<file path="config.mk">
export PLATFORM = ihp-sg13g2
export DESIGN_NAME = rssb_ctrl
export DESIGN_NICKNAME = d
export VERILOG_FILES = /design/src/rtl/rssb_pkg.sv /design/src/rtl/rssb_alu.sv /design/src/rtl/rssb_ctrl.sv
export SDC_FILE = /design/constraint.sdc
export NUM_CORES = 1
export LEC_CHECK = 0
export BUFFER_PORTS_ARGS = -buffer_cell sg13g2_buf_2
export CORE_AREA = 22 22 147 125
export DETAILED_ROUTE_END_ITERATION = 7
export DIE_AREA = 0 0 169 147
export GPL_ROUTABILITY_DRIVEN = 0
export PLACE_DENSITY = 0.66
export SLEW_MARGIN = 30
export SYNTH_ARGS = -nofsm -noshare
export SYNTH_HDL_FRONTEND = slang
export SYNTH_SLANG_ARGS = --single-unit
</file>
<file path="constraint.sdc">
create_clock -name clk -period 1.9 [get_ports clk]
set_input_delay 0.095 -clock clk [delete_from_list [all_inputs] [get_ports clk]]
set_output_delay 0.095 -clock clk [all_outputs]
set_load 0.02 [all_outputs]
</file>
<file path="src/rtl/rssb_pkg.sv">
// Shared types and default constants for the RSSB one-instruction core.
package rssb_pkg;

    localparam int         DEF_WIDTH     = 8;
    localparam logic [7:0] DEF_RESET_PC  = 8'h80;
    localparam logic [7:0] DEF_HALT_ADDR = 8'hFF;
    localparam int         DEF_CNT_W     = 16;

    // Sequencer states: an instruction takes one FETCH and one EXEC cycle.
    typedef enum logic [1:0] {
        IDLE  = 2'd0,
        FETCH = 2'd1,
        EXEC  = 2'd2,
        HALT  = 2'd3
    } state_t;

endpackage

</file>
<file path="src/rtl/rssb_alu.sv">
// Reverse-subtract datapath: diff = a - b with the borrow out of the MSB.
module rssb_alu
    import rssb_pkg::*;
#(
    parameter int WIDTH = DEF_WIDTH
) (
    input  logic [WIDTH-1:0] a,
    input  logic [WIDTH-1:0] b,
    output logic [WIDTH-1:0] diff,
    output logic             borrow
);

    logic [WIDTH:0] full_diff;

    // One extra bit so the borrow falls out of the subtraction directly.
    assign full_diff = {1'b0, a} - {1'b0, b};
    assign diff      = full_diff[WIDTH-1:0];
    assign borrow    = full_diff[WIDTH];

endmodule

</file>
<file path="src/rtl/rssb_ctrl.sv">
// Instruction sequencer for the RSSB core: fetch operand address at pc,
// then acc <= mem[a] - acc, mem[a] <= result, pc advances by 1 or 2.
module rssb_ctrl
    import rssb_pkg::*;
#(
    parameter int               WIDTH     = DEF_WIDTH,
    parameter logic [WIDTH-1:0] RESET_PC  = WIDTH'(DEF_RESET_PC),
    parameter logic [WIDTH-1:0] HALT_ADDR = WIDTH'(DEF_HALT_ADDR),
    parameter int               CNT_W     = DEF_CNT_W
) (
    input  logic             clk,
    input  logic             rst,
    input  logic             start,
    input  logic             stop,
    input  logic [WIDTH-1:0] mem_rdata,
    output logic [WIDTH-1:0] mem_addr,
    output logic [WIDTH-1:0] mem_wdata,
    output logic             mem_write,
    output logic [WIDTH-1:0] pc,
    output logic [WIDTH-1:0] acc,
    output logic             busy,
    output logic             halted,
    output logic             rom_wr_err,
    output logic [CNT_W-1:0] instr_count
);

    state_t           state_q, state_d;
    logic [WIDTH-1:0] pc_q, pc_d;
    logic [WIDTH-1:0] acc_q, acc_d;
    logic [WIDTH-1:0] ir_q, ir_d;
    logic [WIDTH-1:0] addr_q, addr_d;
    logic [CNT_W-1:0] cnt_q, cnt_d;
    logic             err_q, err_d;

    logic [WIDTH-1:0] alu_diff;
    logic             alu_borrow;
    logic             in_exec;
    logic             target_is_rom;

    // Datapath: memory word at the operand address minus the accumulator.
    rssb_alu #(
        .WIDTH (WIDTH)
    ) u_alu (
        .a      (mem_rdata),
        .b      (acc_q),
        .diff   (alu_diff),
        .borrow (alu_borrow)
    );

    assign in_exec       = (state_q == EXEC);
    assign target_is_rom = ir_q[WIDTH-1];

    // Next-state logic for the sequencer, pc, acc, counter and error flag.
    always_comb begin
        state_d = state_q;
        pc_d    = pc_q;
        acc_d   = acc_q;
        ir_d    = ir_q;
        cnt_d   = cnt_q;
        err_d   = err_q;

        case (state_q)
            IDLE, HALT: begin
                if (start && !stop) begin
                    pc_d    = RESET_PC;
                    acc_d   = '0;
                    cnt_d   = '0;
                    err_d   = 1'b0;
                    state_d = FETCH;
                end
            end
            FETCH: begin
                if (stop) begin
                    state_d = IDLE;
                end else begin
                    ir_d = mem_rdata;
                    // An operand equal to HALT_ADDR stops the core; pc stays on it.
                    if (mem_rdata == HALT_ADDR) begin
                        state_d = HALT;
                    end else begin
                        state_d = EXEC;
                    end
                end
            end
            EXEC: begin
                if (stop) begin
                    // Aborted instruction: nothing retires, pc/acc hold.
                    state_d = IDLE;
                end else begin
                    acc_d = alu_diff;
                    pc_d  = pc_q + WIDTH'(1) + WIDTH'(alu_borrow);
                    if (target_is_rom) begin
                        err_d = 1'b1;
                    end
                    if (cnt_q != {CNT_W{1'b1}}) begin
                        cnt_d = cnt_q + CNT_W'(1);
                    end
                    state_d = FETCH;
                end
            end
            default: begin
                state_d = IDLE;
            end
        endcase

        // Registered address: the operand during EXEC, otherwise the pc.
        addr_d = (state_d == EXEC) ? ir_d : pc_d;
    end

    // State register; reset takes priority over start and stop.
    always_ff @(posedge clk) begin
        if (rst) begin
            state_q <= IDLE;
            pc_q    <= RESET_PC;
            acc_q   <= '0;
            ir_q    <= '0;
            addr_q  <= '0;
            cnt_q   <= '0;
            err_q   <= 1'b0;
        end else begin
            state_q <= state_d;
            pc_q    <= pc_d;
            acc_q   <= acc_d;
            ir_q    <= ir_d;
            addr_q  <= addr_d;
            cnt_q   <= cnt_d;
            err_q   <= err_d;
        end
    end

    // Write data comes straight off the ALU so read and write share one EXEC cycle.
    assign mem_wdata   = in_exec ? alu_diff : '0;
    // Writes only into the RAM half; a stop in the same cycle cancels the write.
    assign mem_write   = in_exec && !target_is_rom && !stop;
    assign mem_addr    = addr_q;
    assign pc          = pc_q;
    assign acc         = acc_q;
    assign busy        = (state_q == FETCH) || (state_q == EXEC);
    assign halted      = (state_q == HALT);
    assign rom_wr_err  = err_q;
    assign instr_count = cnt_q;

endmodule

</file>
# Word level (Yosys, flattened, before mapping)
# Cells that the tools add are included.
# classes
addsub	4
n_eq_ne	10
muxes	23
reduce_logical	12
# ops
op	count
8-bit 2-to-1 mux	8
16-bit 2-to-1 mux	3
16-bit one-hot mux with 2 select lines	1
8-bit one-hot mux with 2 select lines	2
16-bit by 1-bit adder with 16-bit output (second input constant)	1
16-bit inequality test (second input constant)	1
8-bit by 8-bit subtractor with 9-bit output	1
8-bit by 1-bit adder with 8-bit output	1
8-bit by 1-bit adder with 8-bit output (second input constant)	1
8-bit == test (second input constant)	1
4-bit AND reduction	2
2-bit == test (second input constant)	3
2-bit inequality test (second input constant)	3
2-bit one-hot mux with 3 select lines	1
1-bit 2-to-1 mux	5
2-bit 2-to-1 mux	2
1-bit logical AND	3
3-bit AND reduction	1
2-bit by 1-bit == test with 1-bit output (second input constant)	1
1-bit zero test	2
2-bit zero test	1
2-bit by 1-bit inequality test with 1-bit output (second input constant)	1
1-bit one-hot mux with 2 select lines	1
2-bit nonzero test	1
2 further kinds	2
# totals
reg_bits	51
elab_cells	56

# Longest topological paths before layout
# Gate-level depths: netlist of the first run.
# depth
word_depth	6
ltp_mapped	9
depth_no_buf	7

# By module
# From an unflattened synthesis of the first run, not the netlist that was laid out.
# unflattened
hier_cells	341
area_unflattened_um2	5080.2
# by_module_without_submodules
module	n_inst	cells_each	area_per_inst_um2
rssb_ctrl	1	259	4240.2
rssb_alu	1	82	840.0

# Worst setup path before layout of the first run
# Ideal clock, no wire load.
# synth_timing
path_kind	reg-to-reg
start	reg acc_q[0], in the netlist acc[0]
end	reg addr_q[3], in the netlist mem_addr[3]
arrival_ps	1366
setup_slack_ps	411
stages_incl_launch_ff	8
synth_period_minus_slack_ps	1489
cell_sequence	dfrbpq_1 nor2b_2 a221oi_1 o21ai_1 a21o_2 and4_1 mux2_1 a21oi_1
# synth_via
elab_chain_len	5
# synth_rtl
item	line	rtl
start, declared	rssb_ctrl.sv:29	logic [WIDTH-1:0] acc_q, acc_d;
start signal, assigned	rssb_ctrl.sv:115	acc_q <= '0;
start signal, assigned	rssb_ctrl.sv:123	acc_q <= acc_d;
8-bit by 8-bit subtractor with 9-bit output	rssb_alu.sv:16	assign full_diff = {1'b0, a} - {1'b0, b};
8-bit by 1-bit adder with 8-bit output	rssb_ctrl.sv:91	pc_d = pc_q + WIDTH'(1) + WIDTH'(alu_borrow);
8-bit 2-to-1 mux	rssb_ctrl.sv:86	if (stop) begin
8-bit one-hot mux with 2 select lines	rssb_ctrl.sv:62	case (state_q)
8-bit 2-to-1 mux	rssb_ctrl.sv:107	addr_d = (state_d == EXEC) ? ir_d : pc_d;
end signal, assigned	rssb_ctrl.sv:125	addr_q <= addr_d;
end, declared	rssb_ctrl.sv:31	logic [WIDTH-1:0] addr_q, addr_d;
# No other way between the ends.
# A chain may end at the register's enable or synchronous reset.

# Final worst setup path of the first run
# layout_timing
start	reg acc_q[1], in the netlist acc[1]
end	out mem_wdata[7]
# layout_via
elab_chain_len	2
# layout_rtl
item	line	rtl
8-bit by 8-bit subtractor with 9-bit output	rssb_alu.sv:16	
8-bit 2-to-1 mux	rssb_ctrl.sv:132	assign mem_wdata = in_exec ? alu_diff : '0;
end, declared	rssb_ctrl.sv:17	output logic [WIDTH-1:0] mem_wdata,
# No other way between the ends.

==> summary.txt, run 1 <==
Floorplan
  • Core ar.: 12,700 sq um
  • Die ar.: 24,800 sq um
  • # IOs: 64
  • Die height: 147 um
  • N_taps: 0
  • Initial core utilization: 40.2%
  • Die X: 169 um
  • Row cnt: 27

Clocking
  • CTS Root Cell: buf_4
  • Htree depth: 3
  • Clock Latency Late Sink: 0.24 ns
  • CTS tree: done
  • Sink Count: 46
  • Clk pin slew, worst setup/hold paths: 0.06 ns
  • Clk buf depth: 2
  • Post-CTS Hold Buffers: 0
  • Post_cts resized: 0
  • Cts bufs inserted: 9

Cells and area
  • Multi-input logic area: 2690 sq um
  • Share of layout cells above drive strength 1: 16.5%
  • Non-Filler Instances: 474
  • Area added between synthesis and finish: 21.2%
  • Reg area: 2250 sq um
  • Layout fillers: 809
  • # diodes: 0
  • Final #Nets: 486

Route
  • Post-DRT Antenna Nets: 0
  • WL Metal4: 147 um
  • DRT Pass-1 Iters: 4
  • DR vias/cell: 5.67
  • WL Metal2: 6100 um
  • Starting DRT DRC Count: 154
  • Total wire length: 11,400 um
  • Avg WL per Cell: 24.0 um
  • Routed length on Metal3: 5150 um
  • Drc violations: 0
  • Vias: 2,686

Critical path
  • CP arrival: 1.66 ns
  • Cell family with most CP delay: compound AO/OA/AOI/OAI gates
  • Critical R2R Launch: acc[1]
  • Crit path largest cell delay: 0.26 ns
  • CP max stage cell: a221oi_1
  • Critical path class: reg -> out
  • Critical Path Start: acc[1]
  • CP Launch Type: flip-flop
  • Buffers and inverters on the worst path: 2
  • Critical path data required time: 1.80 ns
  • Max Fanout on Critical Path: 5
  • CP endpoint kind: primary output
  • Critical Path, Cell by Cell: nand2b_1, a221oi_1, o21ai_1, buf_2, a21o_1, a21oi_1, a21oi_1, mux2_1, buf_2

Timing
  • RSZ-0062 raised after global routing: false
  • Fmax: 568 MHz
  • Min Tclk post-route: 1.76 ns
  • Fin Setup TNS: 0 ns
  • Slew headroom: 82.9%
  • Fin crit share: 92.6%
  • Max-slew violations: 0
  • Worst-margin pin slew: 0.428 ns
  • Max-fanout violation count: 0
  • Clock skew: 0.0118 ns
  • Setup Viol. Count Final: 0
  • Final Hold Fails: 0

Synth
  • Largest family of logic cells by synthesized area: simple AND/OR/NAND/NOR gates
  • Synth Cell Area: 5130 sq um
  • Yosys warnings: 1
  • Most common flop cell mapped by yosys: dfrbpq_1
  • Yosys top cell by area: dfrbpq_1
  • Sequential-to-total area share from yosys stat: 44.0%
  • Xor/xnor share of the synthesized area: 5.95%
  • Most common cell in the netlist: nand2_1
  • Synth Register Bits: 46
  • Post-synthesis mux area share: 4.25%
  • Post-synth top area share: 44.0%
  • Synth area leaders: dfrbpq_1, nand2_1, nor2_1
  • Avg Inst Size Synth: 14.8 sq um
  • Mapped Cells: 347
  • Post-synthesis simple-gate area fraction: 30.9%
  • Top post-synthesis cells by count: nand2_1, dfrbpq_1, nor2_1
  • Complex-gate fraction of the synthesized area: 11.4%
  • Distinct cells, synth: 31

Power and ir drop
  • Total Power: 1840 uW
  • Power per cell area: 296 nW/um^2
  • Leakage Power: 0.422 uW
  • Worst-case vdd ir drop: 0.0109 V

GRT
  • GRT overflow: 0
  • Number of global-route vias before repair: 2,706
  • Overall routing resource usage: 6.18%
  • Initial antenna violation count: 0
  • Largest net degree at the start of global routing: 9
  • First-pass GRT wire length: 17,500 um

Job
  • Max-Cap Viols: 0

Run status
  • Status: complete, no violations

Place
  • Estimated wirelength of the detail-placed design: 9070 um
  • Placed cells: 458
  • Input/output buffers: 63

Min path
  • Min-Delay Startpoint: mem_rdata[6]
  • Worst min-delay path class: in -> reg
-- state kept, by name, indices dropped and copies added (netlist names) --
name	flops
acc	8
instr_count	16
ir_q	3
mem_addr	8
pc	8
rom_wr_err	1
state_q	2
-- worst min-delay path, stage by stage --
cell and delay, ns:
buf_2 0.09, nand2_1 0.04, a21oi_1 0.07
-- per-layer routing --
| metal | share of wire [%] | track usage [%] |
|---|---|---|
| Metal3 | 45 | 10.2 |
| Metal5 | 0 | 0 |
| Metal4 | 1.3 | 0 |
| Metal2 | 54 | 15.1 |
-- where the power goes --
group / switching [uW] / total (uW) / internal (uW)
logic: 83.8 / 125 / 40.8
registers: 3.34 / 1310 / 1310
clock network: 224 / 402 / 178
-- logic make-up (layout without fill, tap and decap cells) --
logic type,Yosys count,after routing
simple gates,184,184
compound gates,59,59
flops,46,46
mux,12,12
other cells,1,46
xor+xnor,21,21
buf+inv,24,106
-- area by class of cell --
type                            instances  share of cell area, %
Clock buffer                            9                   2.10
Clock inverter                          2                  0.175
Inverter                               10                  0.876
Multi-Input combinational cell        276                   43.3
Sequential cell                        46                   36.3
Tie cell                               46                   5.37
Timing Repair Buffer                   85                   11.9
-- placed cells by master, fill, tap and decap left out --
master     n
dfrbpq_1  46
buf_1     19
a221oi_1   6
nand2_1   49
xnor2_1   12
nor3_1     8
a21o_1     2
and2_1     8
tiehi     46
o21ai_1   22
nor4_1     6
buf_2     66
nand3_1   16
nand4_1   11
a21oi_1   26
nand3b_1   2
and4_1     2
inv_1     12
nor2b_2    1
nor2b_1   10
and3_1     2
xor2_1     9
a22oi_1    2
or4_1      4
buf_4      9
mux2_1    12
a21o_2     1
or3_2      1
or2_1      6
nor2_1    45
nand2b_1  13
-- metrics by stage --
step	hold slack, ns	cell area, sq um	util (%)	setup slack (ns)
6_report	0.0975	6210	48.8	0.140
5_1_grt	0.0852	6210	48.8	0.0142
4_1_cts	0.0826	6170	48.5	0.0741
3_5_place_dp	0.283	6030	47.4	0.270
3_3_place_gp	0.275	6030	47.4	0.362
2_1_floorplan	0.201	5450	-	0.411
-- timing repair --
action / in CTS / in global routing
endpoints found under the setup margin: 0 / 3
setup buffers: 0 / 5
hold endpoints to repair: 0 / 0
-- worst paths after layout --
check | end | slack, ns | cells past startpoint
max | mem_wdata[7] | 0.14 | 9
min | ir_q[6] | 0.1 | 3
max reg2reg | mem_addr[7] | 0.21 | 9
min reg2reg | rom_wr_err | 0.30 | 2
Note: power is estimated with default switching activity, not from simulation.
==> inputs of run 2 (changes only) <==
==> constraint.sdc (replaced) <==
create_clock -name clk -period 1.8 [get_ports clk]
set_input_delay 0.09 -clock clk [delete_from_list [all_inputs] [get_ports clk]]
set_output_delay 0.09 -clock clk [all_outputs]
set_load 0.02 [all_outputs]
==> run 2 against run 1 <==
  * Cell count up 1.7%
  * Largest cell class unchanged
  * Die area unchanged
  * Largest power group unchanged
  * Setup slack got worse by 0.016 ns
  * Clock skew up 0.0023 ns
  * Clock power increased by 7.7%
  * Combinational power grew 7%
  * Highest routed layer is now Metal5
==> summary.txt, run 2 (same netlist as run 1, synthesis figures left out) <==
Floorplan
  • Row cnt: 27 (unchanged)
  • Die ar.: 24,800 sq um (unchanged)
  • N_taps: 0 (unchanged)
  • Initial core utilization: 40.2% (unchanged)
  • Die height: 147 um (unchanged)
  • Die X: 169 um (unchanged)
  • Core ar.: 12,700 sq um (unchanged)
  • # IOs: 64 (unchanged)

Clocking
  • Clk buf depth: 2 (unchanged)
  • Post-CTS Hold Buffers: 0 (unchanged)
  • Clock Latency Late Sink: 0.24 ns (about the same)
  • Cts bufs inserted: 9 (unchanged)
  • Htree depth: 3 (unchanged)
  • Sink Count: 46 (unchanged)
  • CTS Root Cell: buf_4
  • CTS tree: done
  • Clk pin slew, worst setup/hold paths: 0.06 ns (about the same)

Cells and area
  • Final core utilization: 49.3% (+0.57 points)
  • Max FFs per register: 16 (unchanged)
  • Non-Filler Instances: 482 (+1.7%)
  • Layout fillers: 798 (-1.4%)
  • # diodes: 0 (unchanged)
  • Share of layout cells above drive strength 1: 17.0% (+0.56 points)
  • Final #Nets: 494 (+1.6%)
  • Area added between synthesis and finish: 22.6%
  • Commonest non-fill, non-tap cells in the layout: buf_2, nand2_1, tiehi, nor2_1, dfrbpq_1
  • Commonest non-fill, non-tap cell in the layout: buf_2

Timing
  • Fin crit share: 93.1%
  • Setup Viol. Count Final: 0 (unchanged)
  • Worst-margin pin slew: 0.395 ns (-0.0332 ns)
  • Max-slew violations: 0 (unchanged)
  • Min Tclk post-route: 1.68 ns
  • Final Hold Fails: 0 (unchanged)
  • PnR worst setup slack: 0.124 ns (-0.0160 ns)
  • Fmax: 597 MHz
  • Slew headroom: 84.2% (+1.3 points)
  • RSZ-0062 raised after global routing: true
  • Clock skew: 0.0141 ns (+0.00228 ns)
  • Max-fanout violation count: 0 (unchanged)

Min path
  • Min-Delay Startpoint: mem_rdata[7]
  • Worst min-delay path class: in -> reg
  • Hold Path Cell Cnt: 3 (unchanged)

Place
  • Input/output buffers: 63 (unchanged)
  • Estimated wirelength of the detail-placed design: 8950 um (-1.3%)
  • Pre-CTS setup slack: 0.191 ns (-0.0790 ns)
  • Placed cells: 460 (+0.44%)

Critical path
  • Crit path largest cell delay: 0.21 ns (-0.05 ns)
  • Buffers and inverters on the worst path: 4 (+2)
  • Critical path class: reg -> out
  • CP Launch Type: flip-flop
  • CP arrival: 1.59 ns (-0.07 ns)
  • Most Frequent Cell on Critical Path: buf_2
  • Critical path depth: 11 (+2)
  • Critical R2R Launch: acc[5]
  • Max Fanout on Critical Path: 4 (-1)
  • Critical path data required time: 1.71 ns (-0.09 ns)
  • CP max stage cell: dfrbpq_2
  • Critical Path Start: acc[0]
  • Cell family with most CP delay: buffers and inverters
  • Critical Path, Cell by Cell: nor2b_2, a221oi_1, buf_2, o21ai_1, buf_2, buf_1, nand2_1, xnor2_1, xor2_1, nor2_1, buf_2
  • Cell depth of the worst flop-to-flop path: 7 (-2)
  • CP endpoint kind: primary output

Route
  • DRT Pass-1 Iters: 4 (unchanged)
  • Post-DRT Antenna Nets: 0 (unchanged)
  • Avg WL per Cell: 23.7 um (-1.4%)
  • Drc violations: 0 (unchanged)
  • Total wire length: 11,400 um (+0.27%)
  • Starting DRT DRC Count: 179 (+16%)
  • Vias: 2,679 (-0.26%)
  • DR vias/cell: 5.56 (-1.9%)

GRT
  • GRT overflow: 0 (unchanged)
  • Largest net degree at the start of global routing: 9 (unchanged)
  • First-pass GRT wire length: 17,500 um (+0.25%)
  • Overall routing resource usage: 6.17% (-0.0080 points)
  • Initial antenna violation count: 0 (unchanged)
  • Number of global-route vias before repair: 2,677 (-1.1%)

Power and ir drop
  • Leakage Power: 0.422 uW (-0.17%)
  • Worst-case vdd ir drop: 0.00307 V (-72%)
  • Power per cell area: 311 nW/um^2 (+4.9%)

Job
  • Max-Cap Viols: 0 (unchanged)

Run status
  • Status: complete, no violations
==> run 2: cell types whose count changed in the layout (fill, tap and decap cells not counted), sizes merged <==
cell	previous run	this run
buf	94	102
==> run 2: path summary, 6_finish.rpt <==
check,endpoint,slack (ns)
hold / removal,ir_q[7],0.1
hold reg to reg,rom_wr_err,0.30
setup / recovery,mem_wdata[4],0.12
setup reg to reg,mem_addr[3],0.20
==> run 2: repair_timing <==
action / in CTS / in global routing
gates resized for setup: 0 / 4
setup buffers: 3 / 8
pin swaps: 1 / 5
setup endpoints to repair: 2 / 4
==> run 2: through the flow <==
stage	TNS [ns]	power [uW]	instance area, sq um	hold WS [ns]
6_report	0	1950	6290	0.0963
5_1_grt	-0.0339	2010	6290	0.0968
4_1_cts	0	1960	6210	0.0882
3_5_place_dp	0	1530	6050	0.287
3_3_place_gp	0	1530	6050	0.273
2_1_floorplan	0	1490	5450	0.196
==> run 2: area by class of cell <==
class	instances	area [sq um]	area share (%)
clock inverters	2	10.9	0.173
multi-input cells	276	2700	43.0
repair buffers	93	795	12.6
inverters	10	54.4	0.866
tie cells	46	334	5.31
clock buffers	9	131	2.08
flip-flops and latches	46	2260	35.9
==> run 2: layer usage <==
layer / global-route usage (%) / wire length (um) / part of all wire [%] / up-vias
Metal2: 14.9 / 6190 / 54 / 1190
Metal5: 0 / 28 / 0.25 / -
Metal3: 10.3 / 5070 / 44 / 35
Metal4: 0 / 137 / 1.2 / 2
Metal1: - / - / - / 1452
==> run 2: report_power, final <==
part | internal [uW] | switching, uW
Combinational | 44.6 | 89.5
Clock | 188 | 245
Sequential | 1380 | 3.36
Total | 1610 | 338
==> run 2: worst reg2reg max path, stage by stage (launching register included) <==
cell and delay (ns):
dfrbpq_1 0.26, nor2b_1 0.19, nor3_1 0.08, or2_1 0.17, a21oi_1 0.24, and4_1 0.27
mux2_1 0.18, a21oi_1 0.07
